### src/rtl/npc_csr_pkg.sv
// Shared definitions for the machine-mode CSR slice: CSR addresses, trap cause
// codes, mstatus bit positions and the trap responder state encoding.
package npc_csr_pkg;

    localparam logic [11:0] CSR_MSTATUS = 12'h300;
    localparam logic [11:0] CSR_MTVEC   = 12'h305;
    localparam logic [11:0] CSR_MEPC    = 12'h341;
    localparam logic [11:0] CSR_MCAUSE  = 12'h342;

    localparam int CSR_COUNT       = 4;
    localparam int CSR_IDX_MSTATUS = 0;
    localparam int CSR_IDX_MTVEC   = 1;
    localparam int CSR_IDX_MEPC    = 2;
    localparam int CSR_IDX_MCAUSE  = 3;

    // Entry gi holds the address of the CSR with index gi above.
    localparam logic [CSR_COUNT-1:0][11:0] CSR_ADDR_TABLE =
        {CSR_MCAUSE, CSR_MEPC, CSR_MTVEC, CSR_MSTATUS};

    localparam logic [31:0] CAUSE_ECALL_M    = 32'd11;
    localparam logic [31:0] CAUSE_BREAKPOINT = 32'd3;

    localparam int MSTATUS_MIE_BIT  = 3;
    localparam int MSTATUS_MPIE_BIT = 7;

    // MPP is hardwired to M-mode; only MIE and MPIE are stored.
    localparam logic [31:0] MSTATUS_MPP_BITS = 32'h0000_1800;
    localparam logic [31:0] ALIGN4_MASK      = 32'hFFFF_FFFC;

    typedef enum logic [1:0] {
        ST_IDLE,
        ST_SAVE,
        ST_REDIRECT
    } resp_state_t;

    function automatic logic [31:0] mstatus_view(input logic mie, input logic mpie);
        logic [31:0] v;
        v                   = MSTATUS_MPP_BITS;
        v[MSTATUS_MIE_BIT]  = mie;
        v[MSTATUS_MPIE_BIT] = mpie;
        return v;
    endfunction

endpackage

### src/rtl/trap_responder_if.sv
// Bundle between the WB stage / front end / CSR instruction path and the trap
// responder; slave is the responder side, master the pipeline side.
interface trap_responder_if;
    logic        trap_req;
    logic        trap_is_ebreak;
    logic [31:0] trap_pc;
    logic        mret_req;
    logic        trap_ack;
    logic        mret_ack;
    logic        redirect_valid;
    logic [31:0] redirect_pc;
    logic        redirect_ready;
    logic        busy;
    logic        csr_we;
    logic [11:0] csr_addr;
    logic [31:0] csr_wdata;
    logic [31:0] csr_rdata;

    modport slave (
        input  trap_req, trap_is_ebreak, trap_pc, mret_req, redirect_ready,
        input  csr_we, csr_addr, csr_wdata,
        output trap_ack, mret_ack, redirect_valid, redirect_pc, busy, csr_rdata
    );

    modport master (
        output trap_req, trap_is_ebreak, trap_pc, mret_req, redirect_ready,
        output csr_we, csr_addr, csr_wdata,
        input  trap_ack, mret_ack, redirect_valid, redirect_pc, busy, csr_rdata
    );
endinterface

### src/rtl/trap_responder_csr_file.sv
// Machine-mode CSRs (mstatus, mtvec, mepc, mcause) with a software CSRRW port
// and a hardware port for trap entry and MRET; hardware updates beat software.
module csr_file
    import npc_csr_pkg::*;
(
    input  logic        clk,
    input  logic        rst,
    input  logic        sw_we,
    input  logic [11:0] sw_addr,
    input  logic [31:0] sw_wdata,
    output logic [31:0] rdata,
    input  logic        hw_trap_save,
    input  logic [31:0] hw_trap_pc,
    input  logic [31:0] hw_trap_cause,
    input  logic        hw_mret,
    output logic [31:0] mtvec,
    output logic [31:0] mepc
);

    logic            mie_reg;
    logic            mpie_reg;
    logic [31:0]     mtvec_reg;
    logic [31:0]     mepc_reg;
    logic [31:0]     mcause_reg;
    logic [CSR_COUNT-1:0] addr_hit;
    logic [CSR_COUNT-1:0] sw_wr;

    generate
        for (genvar gi = 0; gi < CSR_COUNT; gi++) begin : g_decode
            assign addr_hit[gi] = (sw_addr == CSR_ADDR_TABLE[gi]);
            assign sw_wr[gi]    = sw_we && addr_hit[gi];
        end
    endgenerate

    always_ff @(posedge clk) begin
        if (rst) begin
            mie_reg    <= 1'b0;
            mpie_reg   <= 1'b0;
            mtvec_reg  <= '0;
            mepc_reg   <= '0;
            mcause_reg <= '0;
        end else begin
            if (hw_trap_save) begin
                mpie_reg <= mie_reg;
                mie_reg  <= 1'b0;
            end else if (hw_mret) begin
                mie_reg  <= mpie_reg;
                mpie_reg <= 1'b1;
            end else if (sw_wr[CSR_IDX_MSTATUS]) begin
                mie_reg  <= sw_wdata[MSTATUS_MIE_BIT];
                mpie_reg <= sw_wdata[MSTATUS_MPIE_BIT];
            end

            if (sw_wr[CSR_IDX_MTVEC]) begin
                mtvec_reg <= sw_wdata & ALIGN4_MASK;
            end

            if (hw_trap_save) begin
                mepc_reg <= hw_trap_pc & ALIGN4_MASK;
            end else if (sw_wr[CSR_IDX_MEPC]) begin
                mepc_reg <= sw_wdata & ALIGN4_MASK;
            end

            if (hw_trap_save) begin
                mcause_reg <= hw_trap_cause;
            end else if (sw_wr[CSR_IDX_MCAUSE]) begin
                mcause_reg <= sw_wdata;
            end
        end
    end

    always_comb begin
        rdata = '0;
        if (addr_hit[CSR_IDX_MSTATUS]) begin
            rdata = mstatus_view(mie_reg, mpie_reg);
        end else if (addr_hit[CSR_IDX_MTVEC]) begin
            rdata = mtvec_reg;
        end else if (addr_hit[CSR_IDX_MEPC]) begin
            rdata = mepc_reg;
        end else if (addr_hit[CSR_IDX_MCAUSE]) begin
            rdata = mcause_reg;
        end
    end

    assign mtvec = mtvec_reg;
    assign mepc  = mepc_reg;

endmodule

### src/rtl/trap_responder.sv
// Trap entry / MRET sequencer: acks ECALL, EBREAK and MRET from WB, updates the
// machine CSRs and issues a single redirect to the front end.
module trap_responder
    import npc_csr_pkg::*;
(
    input  logic            clk,
    input  logic            rst,
    trap_responder_if.slave bus
);

    resp_state_t state_reg, state_next;
    logic [31:0] pc_reg, pc_next;
    logic [31:0] cause_reg, cause_next;
    logic [31:0] target_reg, target_next;
    logic        trap_take;
    logic        mret_take;
    logic        save_active;
    logic [31:0] mtvec;
    logic [31:0] mepc;

    assign save_active = (state_reg == ST_SAVE);

    csr_file u_csr_file (
        .clk           (clk),
        .rst           (rst),
        .sw_we         (bus.csr_we),
        .sw_addr       (bus.csr_addr),
        .sw_wdata      (bus.csr_wdata),
        .rdata         (bus.csr_rdata),
        .hw_trap_save  (save_active),
        .hw_trap_pc    (pc_reg),
        .hw_trap_cause (cause_reg),
        .hw_mret       (mret_take),
        .mtvec         (mtvec),
        .mepc          (mepc)
    );

    always_ff @(posedge clk) begin
        if (rst) begin
            state_reg  <= ST_IDLE;
            pc_reg     <= '0;
            cause_reg  <= '0;
            target_reg <= '0;
        end else begin
            state_reg  <= state_next;
            pc_reg     <= pc_next;
            cause_reg  <= cause_next;
            target_reg <= target_next;
        end
    end

    always_comb begin
        state_next  = state_reg;
        pc_next     = pc_reg;
        cause_next  = cause_reg;
        target_next = target_reg;
        trap_take   = 1'b0;
        mret_take   = 1'b0;
        unique case (state_reg)
            ST_IDLE: begin
                // A trap beats a simultaneous MRET; the MRET stays pending.
                if (!rst && bus.trap_req) begin
                    trap_take  = 1'b1;
                    pc_next    = bus.trap_pc;
                    cause_next = bus.trap_is_ebreak ? CAUSE_BREAKPOINT : CAUSE_ECALL_M;
                    state_next = ST_SAVE;
                end else if (!rst && bus.mret_req) begin
                    mret_take   = 1'b1;
                    target_next = mepc;
                    state_next  = ST_REDIRECT;
                end
            end
            ST_SAVE: begin
                target_next = mtvec & ALIGN4_MASK;
                state_next  = ST_REDIRECT;
            end
            ST_REDIRECT: begin
                if (bus.redirect_ready) begin
                    state_next = ST_IDLE;
                end
            end
            default: begin
                state_next = ST_IDLE;
            end
        endcase
    end

    // Outputs are masked during reset so an abandoned operation never redirects.
    assign bus.trap_ack       = trap_take;
    assign bus.mret_ack       = mret_take;
    assign bus.redirect_valid = (state_reg == ST_REDIRECT) && !rst;
    assign bus.redirect_pc    = bus.redirect_valid ? target_reg : '0;
    assign bus.busy           = (state_reg != ST_IDLE) && !rst;

endmodule

### src/flat_wrapper.sv
// flat-port wrapper written by rule: the top's interface ports become plain ports
module trap_responder_flat import npc_csr_pkg::*;
  (clk, rst, bus_trap_req, bus_trap_is_ebreak, bus_trap_pc, bus_mret_req, bus_redirect_ready, bus_csr_we, bus_csr_addr, bus_csr_wdata, bus_trap_ack, bus_mret_ack, bus_redirect_valid, bus_redirect_pc, bus_busy, bus_csr_rdata);
  trap_responder_if bus_i ();
  input  logic clk;
  input  logic rst;
  input wire logic [$bits(bus_i.trap_req)-1:0] bus_trap_req;
  input wire logic [$bits(bus_i.trap_is_ebreak)-1:0] bus_trap_is_ebreak;
  input wire logic [$bits(bus_i.trap_pc)-1:0] bus_trap_pc;
  input wire logic [$bits(bus_i.mret_req)-1:0] bus_mret_req;
  input wire logic [$bits(bus_i.redirect_ready)-1:0] bus_redirect_ready;
  input wire logic [$bits(bus_i.csr_we)-1:0] bus_csr_we;
  input wire logic [$bits(bus_i.csr_addr)-1:0] bus_csr_addr;
  input wire logic [$bits(bus_i.csr_wdata)-1:0] bus_csr_wdata;
  output wire logic [$bits(bus_i.trap_ack)-1:0] bus_trap_ack;
  output wire logic [$bits(bus_i.mret_ack)-1:0] bus_mret_ack;
  output wire logic [$bits(bus_i.redirect_valid)-1:0] bus_redirect_valid;
  output wire logic [$bits(bus_i.redirect_pc)-1:0] bus_redirect_pc;
  output wire logic [$bits(bus_i.busy)-1:0] bus_busy;
  output wire logic [$bits(bus_i.csr_rdata)-1:0] bus_csr_rdata;
  assign bus_i.trap_req = bus_trap_req;
  assign bus_i.trap_is_ebreak = bus_trap_is_ebreak;
  assign bus_i.trap_pc = bus_trap_pc;
  assign bus_i.mret_req = bus_mret_req;
  assign bus_i.redirect_ready = bus_redirect_ready;
  assign bus_i.csr_we = bus_csr_we;
  assign bus_i.csr_addr = bus_csr_addr;
  assign bus_i.csr_wdata = bus_csr_wdata;
  assign bus_trap_ack = bus_i.trap_ack;
  assign bus_mret_ack = bus_i.mret_ack;
  assign bus_redirect_valid = bus_i.redirect_valid;
  assign bus_redirect_pc = bus_i.redirect_pc;
  assign bus_busy = bus_i.busy;
  assign bus_csr_rdata = bus_i.csr_rdata;
  trap_responder u_core (.clk(clk), .rst(rst), .bus(bus_i));
endmodule
### config.mk
export PLATFORM = asap7
export DESIGN_NAME = trap_responder_flat
export DESIGN_NICKNAME = d
export VERILOG_FILES = /design/src/rtl/npc_csr_pkg.sv /design/src/rtl/trap_responder_if.sv /design/src/rtl/trap_responder_csr_file.sv /design/src/rtl/trap_responder.sv /design/src/flat_wrapper.sv
export SDC_FILE = /design/constraint.sdc
export NUM_CORES = 1
export LEC_CHECK = 0
export CAP_MARGIN = 0
export CORE_ASPECT_RATIO = 1.5
export CORE_MARGIN = 0.5
export CORE_UTILIZATION = 55
export CORNER = TC
export DETAILED_ROUTE_END_ITERATION = 6
export DONT_BUFFER_PORTS = 1
export HOLD_SLACK_MARGIN = 10.0
export PLACE_DENSITY = 0.73
export SLEW_MARGIN = 10
export SYNTH_ARGS = -nofsm -noshare
export SYNTH_HDL_FRONTEND = slang
export SYNTH_SLANG_ARGS = --single-unit
### constraint.sdc
# times in ps, capacitances in fF
create_clock -name clk -period 750 [get_ports clk]
set_input_delay 37.5 -clock clk [delete_from_list [all_inputs] [get_ports clk]]
set_output_delay 37.5 -clock clk [all_outputs]
set_load 1 [all_outputs]
==> run summary, run 1 <==
Leaving out fill and tap cells, the most frequent cell in the layout is BUFx2_ASAP7_75t_R. For this run, the number of Yosys warnings is 1. Total power for the finished layout comes to 626 uW. The total die area came out at 230 sq um.

For this run the aggregate overflow at the end of global routing stands at 0. Entering global routing, the biggest net connects 65 pins. The average wire length per cell after detail routing came out at 2.41 um. The run finished with clean final reports. The maximum fanout along the worst path came out at 19. The worst setup slack after placement came out at ~290 ps. The hold-critical path depth is 4. Setup violations remaining at the end of the flow were counted as 0. The die extent in y came out at between 15 and 20 um. The effective utilization at floorplan came out at between 50% and 60%.

The min-delay analysis places its worst path in the category in2reg. TritonCTS built the clock tree. The setup total negative slack is 0 ps.

The number of routed nets with antenna violations is 0. The post-route minimum period came out at 522 ps. The mapped netlist covers roughly 110 sq um.

At the end of the flow, the number of nets in the layout was 1,114. In the layout the commonest cells are 276 x BUFx2_ASAP7_75t_R, 158 x DFFHQNx1_ASAP7_75t_R, 103 x INVx1_ASAP7_75t_R. The first global-routing pass estimated 4090 um of wire. The final estimated routing congestion in global placement is 0.531.

The sequential cell area fraction in the yosys report is 41.9%. The logic depth of the worst register-to-register path came out at 6. The synthesis-to-finish area growth is 22.4%.

The proportion of synthesized flip-flops having asynchronous set or reset came out at 0%. Dividing the final minimum period by the clock period gives 69.6%. The fill cell instance count of the final layout came out at 921. The number of I/O pins came out at 151. The number of placement rows is 63. After detailed routing, the wire length on M2 is about 860 um. The worst supply voltage drop on vdd is 0.00205 V. The total half-perimeter wirelength after legalization and detailed placement came out at 1590 um.

The number of non-filler instances in the completed layout came out at roughly 1,200. The combined global-route utilization of all metal layers came out at 14.2%. The starting DRC count in detailed routing is 333.

In this run the number of H-tree levels came out at 4. The analysis attributes to cell leakage a power of 119 nW. The gate count after technology mapping is 803.

The DRC violation count after routing came out at 0. Setup repair after global routing left no endpoint under its margin. The power per unit of standard cell area came out at 4650 mW/mm^2. The routed design uses 334 um of M4 wire. STA puts the critical path data required time at 713 ps. The clock skew after layout came out at 5.13 ps. No sink is reached through more buffers than the 2 on the longest clock path. The core region is 196 sq um.

The area occupied by registers is 46.1 sq um. The routed layout has 8,974 vias. The number of maximum-capacitance constraint violations came out at 0.

At the worst endpoint, the arrival time is roughly 480 ps. The slew at the pin closest to its max-slew limit came out at 250 ps. The worst path meets setup with approximately 230 ps of slack.

The number of optimization iterations in the first detailed-route pass came out at 4. The clock insertion delay at the later pin of the skew report came out at 86 ps. Routed signal wires occupy layers up through M6. The flip-flop count of the largest register after layout came out at 32. The synthesized flop and latch total came out at 158. The chip width came out at 12.5 um.

The worst setup path is launched from a register. Summed over all nets, wire length on M3 after detailed routing comes to 1530 um. The per-cell via count in the routed design came out at 7.68. Among all flip-flop cells after synthesis, the most frequent one is DFFHQNx1_ASAP7_75t_R. Based on the critical path, the design can be clocked at up to about 1900 MHz. The area taken by multi-input logic gates is 53.0 sq um.

The layout cell share with drive strength beyond 1 is 43.9%. A synthesized cell averages 0.137 sq um. The number of clock sinks is 158. The total count of hold-check failures in the final report is 0. The number of global-route vias before repair is 8,117. The number of pins with negative max-slew slack in the final report is 0. The worst setup path is captured at a primary output. Summed over all layers, the routed wires come to 2820 um.

The count of different cell masters after synthesis is 30. The number of cells after detailed placement came out at 862. The relative max-transition margin came out at 21.9%.

In this run the tool buffered the top-level ports with 0 buffer cells. The post-CTS setup buffer count is 0. The worst hold-check slack is about 13 ps. The clock transition at the registers of the reported paths came out at 16 ps. The critical path is of the reg2out type. The count of inserted antenna diode cells is 0. The number of buffers created by CTS is 17. CTS placed an instance of BUFx4_ASAP7_75t_R at the clock tree root.
-- final timing paths --
kind                                     startpoint                               to  slack, ps
worst max-delay path            u_core.state_reg[0]              bus_redirect_pc[30]        228
worst min-delay path               bus_csr_wdata[9]        u_core.u_csr_file.mepc[9]         13
worst max register to register  u_core.state_reg[0]  u_core.u_csr_file.mcause_reg[3]        337
worst min register to register  u_core.cause_reg[1]              u_core.cause_reg[1]         54
-- timing repair --
item | 4_1_cts | 5_1_grt
endpoints found under the setup margin | 0 | 0
hold buffers | 179 | 97
hold endpoints to repair | 157 | 53
-- stage by stage --
| step | cell area [sq um] | util [%] |
|---|---|---|
| after floorplan | 110 | - |
| after global placement | 108 | 55.3 |
| after detailed placement | 108 | 55.3 |
| after CTS | 128 | 65.2 |
| after global routing | 135 | 68.8 |
| final | 135 | 68.8 |
-- routing by layer --
layer | vias up | track usage (%)
M1 | 3328 | -
M2 | 4725 | 27.2
M3 | 795 | 32.3
M4 | 124 | 4.46
M5 | 2 | 4.37
M6 | 0 | 0
M7 | - | 0
-- cell usage after synthesis (all sizes together) (8+ instances only) --
master	number	share of area (%)
AO21	41	3.3
NAND2	41	3.3
OA211	88	9.3
AOI211	30	4.8
AO22	29	3.6
NOR2	68	5.4
OAI21	32	3.4
AO221	59	7.8
INV	103	4.1
OA21	32	3.0
AND3	8	0.64
BUF	77	5.8
DFFHQN	158	42
-- final cells by class --
class | count | share of cell area (%)
Sequential cell | 158 | 34.2
Inverter | 103 | 3.35
Timing Repair Buffer | 285 | 15.7
Multi-Input combinational cell | 464 | 39.4
Clock buffer | 26 | 4.33
Tap cell | 126 | 2.73
Tie cell | 2 | 0.0650
Clock inverter | 4 | 0.249
-- report_power, final --
group          internal (mW)  switching (mW)  leakage, nW
clock                  0.166          0.0972         9.23
combinational         0.0418          0.0400         75.2
sequential             0.270          0.0112         35.0
-- worst max-delay path, cell delays in order, from the launching register on --
cell                  delay [ps]
DFFHQNx1_ASAP7_75t_R          65
INVx1_ASAP7_75t_R             70
BUFx3_ASAP7_75t_R             60
OR3x1_ASAP7_75t_R             96
BUFx3_ASAP7_75t_R             68
NOR2x1_ASAP7_75t_R            24
-- cells by family (layout without fill, tap and decap cells) --
logic type	after synthesis	after routing	share of synthesized area [%]
buffers and inverters	180	418	9.85
AND/OR/NAND/NOR	147	147	12.2
AO/OA/AOI/OAI	317	317	36.0
flip-flops	158	158	41.9
other	1	2	0.0398
Power figures use the tool's default switching activity.
==> run 2: changes to the inputs <==
clock period = 520 ps   (was 750 ps; I/O delays follow)
==> run summary, run 2 (synthesis results as in run 1) <==
The worst endpoint data arrival time came out at 499 ps. The layout has just under 900 filler cells. The library cell used most frequently in the layout, excluding fill and tap cells, is BUFx2_ASAP7_75t_R.

Port buffering added 0 buffers. The maximum number of buffers from clock root to sink is 2. Of all nets on the critical path, the largest fanout is 29. Dividing total power by cell area gives a power density of 6430 mW/mm^2. The register with the most flip-flops in the layout has 32 of them.

Summed over all failing endpoints, the final setup total negative slack is 0 ps. The number of buffers created by CTS came out at 17. Entering global routing, the biggest net connects 65 pins. The worst hold path startpoint is bus_trap_pc[17]. STA classifies the critical path startpoint as a register. The total number of vias is 9,489. The setup slack on the worst flop-to-flop path is 93 ps. The per-cell via count in the routed design is 7.60.

The total routed wirelength is 2960 um. Clock-pin slew was measured on the worst setup and hold paths at 18 ps. Clock tree synthesis found a total of 158 sinks.

The net count reported at finish came out at around 1,200. TritonCTS built the clock tree. On the critical path the largest part of the delay comes from simple AND/OR/NAND/NOR gates.

Setup repair after global routing left no endpoint under its margin. The post-route minimum period came out at ~430 ps. In this run the number of H-tree levels came out at 4.

The region available for standard cell placement spans 196 sq um. The clock insertion delay at the later pin of the skew report came out at 86 ps. For this configuration, the core starts out at a cell density of 56.2%. The count of inserted antenna diode cells is 0. The cell leakage power came out at 127 nW.

The count of nets left with antenna violations once routing finished came out at 0. The area occupied by registers is 46.1 sq um. On the final layout, the worst clock skew is 5.89 ps. The number of pins with negative max-slew slack in the final report came out at 0. The layout cell share with drive strength beyond 1 came out at 47.9%. The post-CTS setup buffer count is 0. The DRC violation count after routing is 0. The slowest stage of the critical path is the AND3x1_ASAP7_75t_R cell. At the end of routability-driven placement, the weighted congestion stood at about 0.54. After the first detailed-routing iteration, the DRC count stood at 339. The worst register-to-register path ends at u_core.u_csr_file.mepc[14].

The worst register-to-register path begins at u_core.state_reg[0]. The combined global-route utilization of all metal layers came out at between 10% and 20%. The maximum cell stage delay along the critical path came out at ~120 ps. The total chip power came out at 903 uW. In the layout the commonest cells are 351 x BUFx2_ASAP7_75t_R, 158 x DFFHQNx1_ASAP7_75t_R, 103 x INVx1_ASAP7_75t_R. VDD sags by at most ~0.0034 V.

The type of the most critical hold path is in2reg. The worst setup path is captured at a register. The data required time at the worst endpoint is ~600 ps. The worst hold-check slack is 14.1 ps. The final period utilization came out at 82.1%. The logic depth of the worst register-to-register path came out at 6. The average wire length per cell after detail routing came out at 2.37 um. The critical path in this run is classified as reg2reg.

The count of endpoints failing setup in the final report came out at 0. The relative max-transition margin came out at 27.1%. Derived from the worst setup path, the maximum achievable clock frequency is roughly 2300 MHz. The capture endpoint of the worst hold path is u_core.pc_reg[17]. The leftover overflow at the end of global routing came out at 0. The number of global-route vias before repair came to 8,313. The first TritonRoute pass finished after 4 iterations. The number of placement rows came out at 63.

The run finished with clean final reports. The first global-routing pass estimated 4140 um of wire. The die extent in y came out at 18.3 um. The number of buffer and inverter instances along the worst setup path came out at 2. From synthesis to final layout, the design area changed by 27.7%. The chip width came out at 12.5 um. Max-cap violations in this run came to 0. The total half-perimeter wirelength after legalization and detailed placement is between 1500 and 2000 um.

The total die area came out at approximately 230 sq um. The total count of hold-check failures in the final report is 0. The tree is rooted in a BUFx4_ASAP7_75t_R. The hold-critical path depth is 5. The area taken by multi-input logic gates came out at approximately 53 sq um. The slew at the pin closest to its max-slew limit is 233 ps. The number of I/O pins came out at 151. The signal on the critical path passes through INVx1 -> NAND2x1 -> AND2x2 -> AND3x1 -> AO221x1 -> BUFx2.
[run 2: cell count changes in the layout (fill, tap and decap cells not counted), sizes merged]
cell     delta
BUF        +74
CKINVDC     +1
INV         +6
[run 2: stage by stage]
step	utilization (%)	instance area (sq um)	cells	worst slack, ps
final	71.8	140	1249	93.2
after global routing	71.8	140	1249	87.1
after CTS	65.4	128	1077	108
after detailed placement	55.5	109	865	125
after global placement	55.5	109	865	131
after floorplan	-	110	804	245
[run 2: routing by layer]
metal	vias up	track usage [%]	routed length, um
M1	3488	-	-
M2	5006	28.0	880
M3	817	31.7	1600
M4	176	4.10	344
M5	2	4.94	141
M6	0	0	0
M7	-	0	0
[run 2: power breakdown]
| part | total, mW | switching, mW | internal [mW] |
|---|---|---|---|
| Combinational | 0.129 | 0.0601 | 0.0685 |
| Clock | 0.368 | 0.156 | 0.212 |
| Sequential | 0.407 | 0.0180 | 0.389 |
[run 2: timing repair]
item                       CTS  global route
setup endpoints to repair    0             0
hold buffers               180           172
hold endpoints to repair   157            93
[run 2: worst max-delay path by stage]
stage | startpoint | to | slack [ps] | cells after the start
global route | u_core.state_reg[0] | u_core.u_csr_file.mepc[14] | 87 | 6
finish | u_core.state_reg[0] | u_core.u_csr_file.mepc[14] | 93 | 6
CTS | u_core.state_reg[0] | u_core.u_csr_file.mepc[17] | 108 | 6
detailed placement | u_core.state_reg[0] | u_core.u_csr_file.mepc[14] | 125 | 5
floorplan | u_core.state_reg[0] | u_core.u_csr_file.mepc[21] | 245 | 7
global placement | u_core.state_reg[0] | u_core.u_csr_file.mepc[13] | 131 | 5
[run 2: layout make-up]
cell class                 count  share of cell area, %
clock buffer                  21                   3.48
clock inverter                11                  0.924
inverter                     103                   3.21
multi-input combinational    464                   37.7
sequential                   158                   32.8
tap                          126                   2.62
tie                            2                 0.0623
timing repair buffer         364                   19.2
[run 2: worst min-delay path: cells and delay by family]
family / cells / cell delay, ps
buf+inv: 4 / 66
compound gates: 1 / 22
